File: src/rtl/icache_ctrl.sv
// Miss/prefetch controller for the direct-mapped instruction cache: streams
// sequential line loads after a miss and writes returning lines into the cache.
module icache_ctrl #(
   parameter int PF_DEPTH = 8,
   parameter int MAX_OUT  = 4,
   parameter int TAG_W    = 8
) (
   input  logic             clock,
   input  logic             reset,
   input  logic             fetch_miss,
   input  logic [63:0]      fetch_addr,
   output logic [1:0]       mem_command,
   output logic [63:0]      mem_addr,
   input  logic [3:0]       mem_response,
   input  logic [3:0]       mem_tag,
   input  logic [63:0]      mem_data,
   output logic [4:0]       pf_idx,
   output logic [TAG_W-1:0] pf_tag,
   input  logic             pf_in_cache,
   output logic             wr_en,
   output logic [4:0]       wr_idx,
   output logic [TAG_W-1:0] wr_tag,
   output logic [63:0]      wr_data,
   output logic             busy
);
   localparam int CNT_W = $clog2(PF_DEPTH + 1);
   localparam int KEY_W = 5 + TAG_W;

   typedef enum logic { IDLE, STREAM } state_t;
   typedef struct packed {
      logic             valid;
      logic [3:0]       mtag;
      logic [4:0]       idx;
      logic [TAG_W-1:0] tag;
   } entry_t;

   state_t                 state;
   entry_t [MAX_OUT-1:0]   tbl;
   logic [60:0]            ptr;
   logic [CNT_W-1:0]       count;

   logic [60:0]            miss_line;
   logic                   streaming, ptr_hit, miss_hit, skip;
   logic                   issue, accept, advance, redirect;
   logic [MAX_OUT-1:0]     valid_v, freed, avail, alloc_oh;
   logic                   unused_addr_bits;

   assign miss_line        = fetch_addr[63:3];
   assign unused_addr_bits = ^fetch_addr[2:0];
   assign streaming        = (state == STREAM);

   // Table entries are matched on the cache key (idx, tag) only, not the full line.
   always_comb begin
      ptr_hit  = 1'b0;
      miss_hit = 1'b0;
      valid_v  = '0;
      freed    = '0;
      for (int i = 0; i < MAX_OUT; i++) begin
         valid_v[i] = tbl[i].valid;
         freed[i]   = tbl[i].valid && (mem_tag != 4'd0) && (tbl[i].mtag == mem_tag);
         if (tbl[i].valid && ({tbl[i].tag, tbl[i].idx} == ptr[KEY_W-1:0]))
            ptr_hit = 1'b1;
         if (tbl[i].valid && ({tbl[i].tag, tbl[i].idx} == miss_line[KEY_W-1:0]))
            miss_hit = 1'b1;
      end
   end

   // An entry returning this cycle counts as free, so a full table can still issue.
   assign avail    = ~valid_v | freed;
   assign alloc_oh = avail & (~avail + MAX_OUT'(1));
   assign skip     = pf_in_cache || ptr_hit;
   assign issue    = streaming && !skip && (|avail);
   assign accept   = issue && (mem_response != 4'd0);
   assign advance  = streaming && (skip || accept);
   assign redirect = streaming && fetch_miss && (miss_line != ptr) && !miss_hit;

   assign mem_command = issue ? 2'b01 : 2'b00;
   assign mem_addr    = issue ? {ptr, 3'b000} : 64'd0;
   assign pf_idx      = ptr[4:0];
   assign pf_tag      = ptr[5 +: TAG_W];
   assign busy        = streaming || (|valid_v);

   always_comb begin
      wr_en   = 1'b0;
      wr_idx  = '0;
      wr_tag  = '0;
      wr_data = '0;
      for (int i = 0; i < MAX_OUT; i++) begin
         if (freed[i]) begin
            wr_en   = 1'b1;
            wr_idx  = tbl[i].idx;
            wr_tag  = tbl[i].tag;
            wr_data = mem_data;
         end
      end
   end

   always_ff @(posedge clock) begin
      if (reset) begin
         state <= IDLE;
         tbl   <= '0;
         ptr   <= '0;
         count <= '0;
      end else begin
         for (int i = 0; i < MAX_OUT; i++) begin
            if (accept && alloc_oh[i])
               tbl[i] <= '{valid: 1'b1, mtag: mem_response, idx: ptr[4:0], tag: ptr[5 +: TAG_W]};
            else if (freed[i])
               tbl[i].valid <= 1'b0;
         end
         if (!streaming) begin
            if (fetch_miss) begin
               state <= STREAM;
               ptr   <= miss_line;
               count <= '0;
            end
         end else if (redirect) begin
            ptr   <= miss_line;
            count <= '0;
         end else if (advance) begin
            ptr   <= ptr + 61'd1;
            count <= count + CNT_W'(1);
            if (count == CNT_W'(PF_DEPTH - 1))
               state <= IDLE;
         end
      end
   end
endmodule

File: config.mk
export PLATFORM = asap7
export DESIGN_NAME = icache_ctrl
export DESIGN_NICKNAME = d
export VERILOG_FILES = /design/src/rtl/icache_ctrl.sv
export SDC_FILE = /design/constraint.sdc
export NUM_CORES = 1
export LEC_CHECK = 0
export BUFFER_PORTS_ARGS = -buffer_cell BUFx2_ASAP7_75t_R
export CORE_MARGIN = 1.2
export CORE_UTILIZATION = 40
export CORNER = TC
export DETAILED_ROUTE_END_ITERATION = 6
export GPL_TIMING_DRIVEN = 0
export PLACE_DENSITY = 0.74
export SYNTH_ARGS = -nofsm -noshare
export SYNTH_HDL_FRONTEND = slang
export SYNTH_SLANG_ARGS = --single-unit
File: constraint.sdc
# times in ps, capacitances in fF
create_clock -name clock -period 1060 [get_ports clock]
set_clock_uncertainty 10 [all_clocks]
set_input_delay 53 -clock clock [delete_from_list [all_inputs] [get_ports clock]]
set_output_delay 53 -clock clock [all_outputs]
set_load 2 [all_outputs]
# Yosys cells after proc, flatten, opt, wreduce, memory -nomap -nowiden
# Cells that the tools add are included.
[op_classes]
reduce_logical = 42
bitwise_logic = 4
eq_ne = 15
muxes = 47
add_sub_neg = 3
[op_table]
columns = ["cell", "count"]
rows = [
  ["$mux W64", 5],
  ["$mux W61", 4],
  ["$eq A13 B13 Y1", 8],
  ["$add A61 B1 Y61 const B", 1],
  ["$ne A61 B61 Y1", 1],
  ["$mux W8", 4],
  ["$logic_and A1 B1 Y1", 27],
  ["$mux W1", 26],
  ["$mux W5", 4],
  ["$eq A4 B4 Y1", 4],
  ["$mux W4", 4],
  ["$reduce_bool A2 Y1", 5],
  ["$add A4 B1 Y4 const B", 2],
  ["$not A4 Y4", 2],
  ["$reduce_bool A4 Y1", 2],
  ["$reduce_or A4 Y1", 2],
  ["$and A4 B4 Y4", 1],
  ["$eq A4 B3 Y1 const B", 1],
  ["$or A4 B4 Y4", 1],
  ["$logic_or A1 B1 Y1", 3],
  ["$ne A3 B1 Y1 const B", 1],
  ["$logic_not A1 Y1", 2],
  ["$reduce_and A2 Y1", 1],
]
[word_totals]
reg_bits = 138
out_inout_bits = 158

# Logic depth before layout (Yosys ltp)
[logic_depth]
depth_word = 16
depth_mapped = 13

# Least setup slack after synthesis
# OpenSTA, ideal clock, no wires.
[synth_timing]
kind = "reg2reg"
from = "register ptr[3]"
to = "register ptr[60]"
setup_slack_ps = 553.4
t_required_ps = 1029.7
path_buffers = 4
arrival_time_ps = 476.3
setup_ps = 20.3
stages_incl_launch_ff = 14
synth_period_minus_slack_ps = 506.6
cell_sequence = "DFFHQNx1 > BUFx4f > OR5x1 > OR3x1 > BUFx6f > OR4x1 > BUFx6f > OR3x1 > BUFx6f > OR3x1 > OR5x1 > NOR2x1 > AO22x1 > AO32x2"
[synth_via]
elab_chain_len = 15
[synth_lines]
columns = ["element", "line_no", "rtl"]
rows = [
  ["from (decl)", "39", "logic [60:0] ptr;"],
  ["from (signal assigned)", "114", "ptr <= miss_line;"],
  ["from (signal assigned)", "118", "ptr <= miss_line;"],
  ["from (signal assigned)", "121", "ptr <= ptr + 61'd1;"],
  ["$eq A13 B13 Y1", "61", "if (tbl[i].valid && ({tbl[i].tag, tbl[i].idx} == ptr[KEY_W-1:0]))"],
  ["$logic_and A1 B1 Y1", "61", ""],
  ["$mux W1 (4 in a row)", "61", ""],
  ["$logic_or A1 B1 Y1", "71", "assign skip = pf_in_cache || ptr_hit;"],
  ["$logic_not A1 Y1", "72", "assign issue = streaming && !skip && (|avail);"],
  ["$logic_and A1 B1 Y1 (2 in a row)", "72", ""],
  ["$logic_and A1 B1 Y1", "73", "assign accept = issue && (mem_response != 4'd0);"],
  ["$logic_or A1 B1 Y1", "74", "assign advance = streaming && (skip || accept);"],
  ["$logic_and A1 B1 Y1", "74", ""],
  ["$ne A3 B1 Y1 (no line)", "n/a", ""],
  ["$reduce_and A2 Y1 (no line)", "n/a", ""],
]
# Several ways; a longest one is shown, not always the timed one. The select of a mux whose other input is x is not followed.
# A chain may end at the register's enable or synchronous reset.

# Final worst setup path
[layout_timing]
from = "register ptr[7]"
to = "output port mem_addr[30]"
[layout_via]
elab_chain_len = 11
[layout_lines]
columns = ["element", "line_no", "rtl"]
rows = [
  ["$eq A13 B13 Y1", "61", ""],
  ["$logic_and A1 B1 Y1", "61", ""],
  ["$mux W1 (3 in a row)", "61", ""],
  ["$mux W1 (*)", "61", ""],
  ["$logic_or A1 B1 Y1 (*)", "71", ""],
  ["$logic_not A1 Y1 (*)", "72", ""],
  ["$logic_and A1 B1 Y1 (*) (2 in a row)", "72", ""],
  ["$mux W64 (*)", "78", "assign mem_addr = issue ? {ptr, 3'b000} : 64'd0;"],
  ["to (decl)", "13", "output logic [63:0] mem_addr,"],
]
# Mark *: on every way between the ends. The rest lies on a longest branch, timed or not.

==> run_results.csv <==
group,metric,value,unit
timing,drv_slew,0,
floorplanning,die-area,504.5,µm²
clock_tree,clk_pin_slew,20,ps
global_route,grt_overflow,0,
placed_design,dp_slack,459.6,ps
yosys,async_flop_share,0,%
placed_design,place_congestion,0.6297,
yosys,ys_seq_elements,138,
floorplanning,start_util,40.88,%
power,power.net_switching,0.1465,mW
global_route,grt_first_pass_wirelength,7.868,mm
hold_path,min_from,"fetch_addr[52]",
placed_design,portBuffers,279,
clock_tree,cts_tree,"built",
floorplanning,core,393.8,µm²
layout,nets,1782,
power,pwr_density_cell,2513,mW/mm²
clock_tree,cts_resized,0,
power,p_leak,182.1,nW
clock_tree,clk_path_buf_depth,2,
yosys,yosysWarnings,1,
yosys,syn_area_per_cell,0.1228,µm²
timing,worst_slew_pin_slew,106.0,ps
clock_tree,cts.htree.levels,4,
routing,detail-route-antenna-nets,0,
timing,period_share,62.18,%
timing,rsz0062_at_grt,"false",
yosys,synth_most_common_cell,"DFFHQNx1",
setup_path,crit_arrival,596,ps
setup_path,crit_path_end_kind,"output port",
clock_tree,ctsHoldBuffers,24,
floorplanning,die_y,22.46,µm
timing,max_slew_margin,66.87,%
yosys,synth_top_cells_by_count,"138 x DFFHQNx1, 137 x BUFx2, 126 x XNOR2x2",
routing,vias_per_cell,8.185,
setup_path,crit_start,"ptr[7]",
layout,multi_input_area,106.5,µm²
routing,wirelength,5.554,mm
yosys,synthTopCellsByArea,"DFFHQNx1 25%, XNOR2x2 13%, AND2x2 6.4%, OA211x2 6.3%, BUFx2 6.2%",
timing,fmax,1.517,GHz
setup_path,reg2reg_to,"tbl[42]",
setup_path,r2r_cells,13,
layout,syn_to_final_growth,20.53,%
clock_tree,cts-root-buf,"BUFx4",
yosys,synth_cell_types,38,
yosys,ys.flop_type,"DFFHQNx1",
yosys,netlist.area_leader.share,25.00,%
floorplanning,die_w,22.46,µm
setup_path,cp-start-kind,"flip-flop",
setup_path,cp.required,997,ps
clock_tree,clock_latency,90,ps
global_route,grt_start_max_net_pins,17,
routing,drc,0,
clock_tree,cts_sinks,138,
timing,layout_min_cycle_time,659.1,ps
power,peakVddDrop,1.337,mV
timing,timing.final.ws_setup,400.9,ps
yosys,yosys.area.top_type,"DFFHQNx1",
power,p_int,0.3411,mW
setup_path,cp-endpoint,"mem_addr[30]",
timing,finalSetupTns,0,ps
setup_path,r2r_slack,448,ps
routing,num_vias,14741,
clock_tree,cts_setup_buffers,0,
run_status,status,"finished clean",
layout,drive_gt1_share,54.20,%
routing,drt-pass1-iter-count,5,
timing,finalSetupViolCount,0,
setup_path,path_class,"reg2out",
setup_path,crit_fanout,10,
placed_design,hpwlAfterDp,4.306,mm
routing,avgRoutedWirePerCell,3.084,µm
layout,ff_latch_area,40.24,µm²
power,p_seq_share,35.9,%
power,clockPowerShare,37.6,%
power,sw_frac_of_total,30.03,%
floorplanning,ios,298,
setup_path,rr_startpoint,"ptr[7]",
yosys,syn-cell-area,161.0,µm²
global_route,track_usage,12.70,%
layout,diodes,0,
flow_run,maxCapViolCount,0,
layout,fill_cells,2002,
clock_tree,numCtsBuffers,17,
routing,drt_iter0_drc,399,
yosys,ys_seq_area_share,25.00,%
yosys,netlist_instances,1311,
global_route,grt_pass1_vias,12915,
timing,hold_viol,0,
floorplanning,num_rows,73,
power,combPwrFrac,26.5,%
hold_path,hold_class,"in2reg",
-- layer usage --
metal,up-vias,global-route usage [%],routed length [µm]
M1,5233,-,-
M2,7883,28.24,1879
M3,1394,25.83,2623
M4,223,4.439,840
M5,5,3.167,201
M6,3,0,5
M7,-,0,5
-- worst min-delay path by stage --
stage               slack (ps)  endpoint  depth (start not counted)
floorplan                   50   tbl[56]                          1
global placement            54   tbl[54]                          1
detailed placement          55   tbl[54]                          1
CTS                        0.5   ptr[36]                          4
global route               0.4   ptr[49]                          4
finish                       4   ptr[49]                          4
-- stage by stage --
step           area, µm²  total power, mW  hold slack (ps)  cells  util, %
3_3_place_gp       185.7           0.3045            54.12   1739    47.16
6_report           194.0           0.4877            3.707   1801    49.27
3_5_place_dp       185.7           0.3055            54.89   1739    47.16
2_1_floorplan      161.1           0.2728            49.76   1314        -
5_1_grt            194.0           0.4959           0.4323   1801    49.27
4_1_cts            193.6           0.4851           0.5287   1795    49.16
-- final cells by class --
| cell class | instances | area share (%) |
|---|---|---|
| plain buffers | 144 | 5.598 |
| clock buffers | 24 | 2.750 |
| clock inverters | 8 | 0.4133 |
| inverters | 76 | 1.713 |
| multi-input cells | 952 | 54.89 |
| flip-flops and latches | 138 | 20.74 |
| well taps | 146 | 2.194 |
| tie cells | 4 | 0.09016 |
| repair buffers | 309 | 11.61 |
-- critical path: stages (launching register included) --
cell and delay [ps]:
DFFHQNx1 85, INVx1 38, BUFx2 49, OA211x2 38, AND4x1 33, NAND2x1 18, AND3x1 22, NAND2x1 50
INVx1 55, BUFx2 50, AND2x2 31, BUFx2 22
-- power by group through the flow --
| stage | registers [mW] | clock network (mW) | logic, mW |
|---|---|---|---|
| final | 0.175 | 0.183 | 0.129 |
| after global routing | 0.175 | 0.188 | 0.133 |
| after CTS | 0.175 | 0.183 | 0.128 |
| after detailed placement | 0.180 | 0 | 0.126 |
| after global placement | 0.180 | 0 | 0.125 |
| after floorplan | 0.178 | 0 | 0.0949 |
-- logic make-up after synthesis --
family          after synthesis  synth area share [%]
compound gates              376                 26.87
xor+xnor                    150                 14.94
simple gates                426                 24.35
other cells                   1               0.02717
flops                       138                 25.00
buf+inv                     220                 8.812
-- placed cells by master, fill, tap and decap left out, types with 19 or more instances in the layout --
cell type	instances
AND2x2	117
AND3x1	22
AO21x1	108
AOI21x1	35
BUFx2	449
DFFHQNx1	138
INVx1	76
NAND2x1	87
NOR2x1	51
OA211x2	87
OA21x2	31
OAI21x1	29
OAI22x1	21
OR2x2	19
OR3x1	39
OR4x1	55
XNOR2x2	126
XOR2x2	24
-- sequential cells by signal, summed over array words and instances, names as in the netlist --
signal,flops
state,1
count,4
tbl,72
ptr,61
Power figures use the tool's default switching activity.
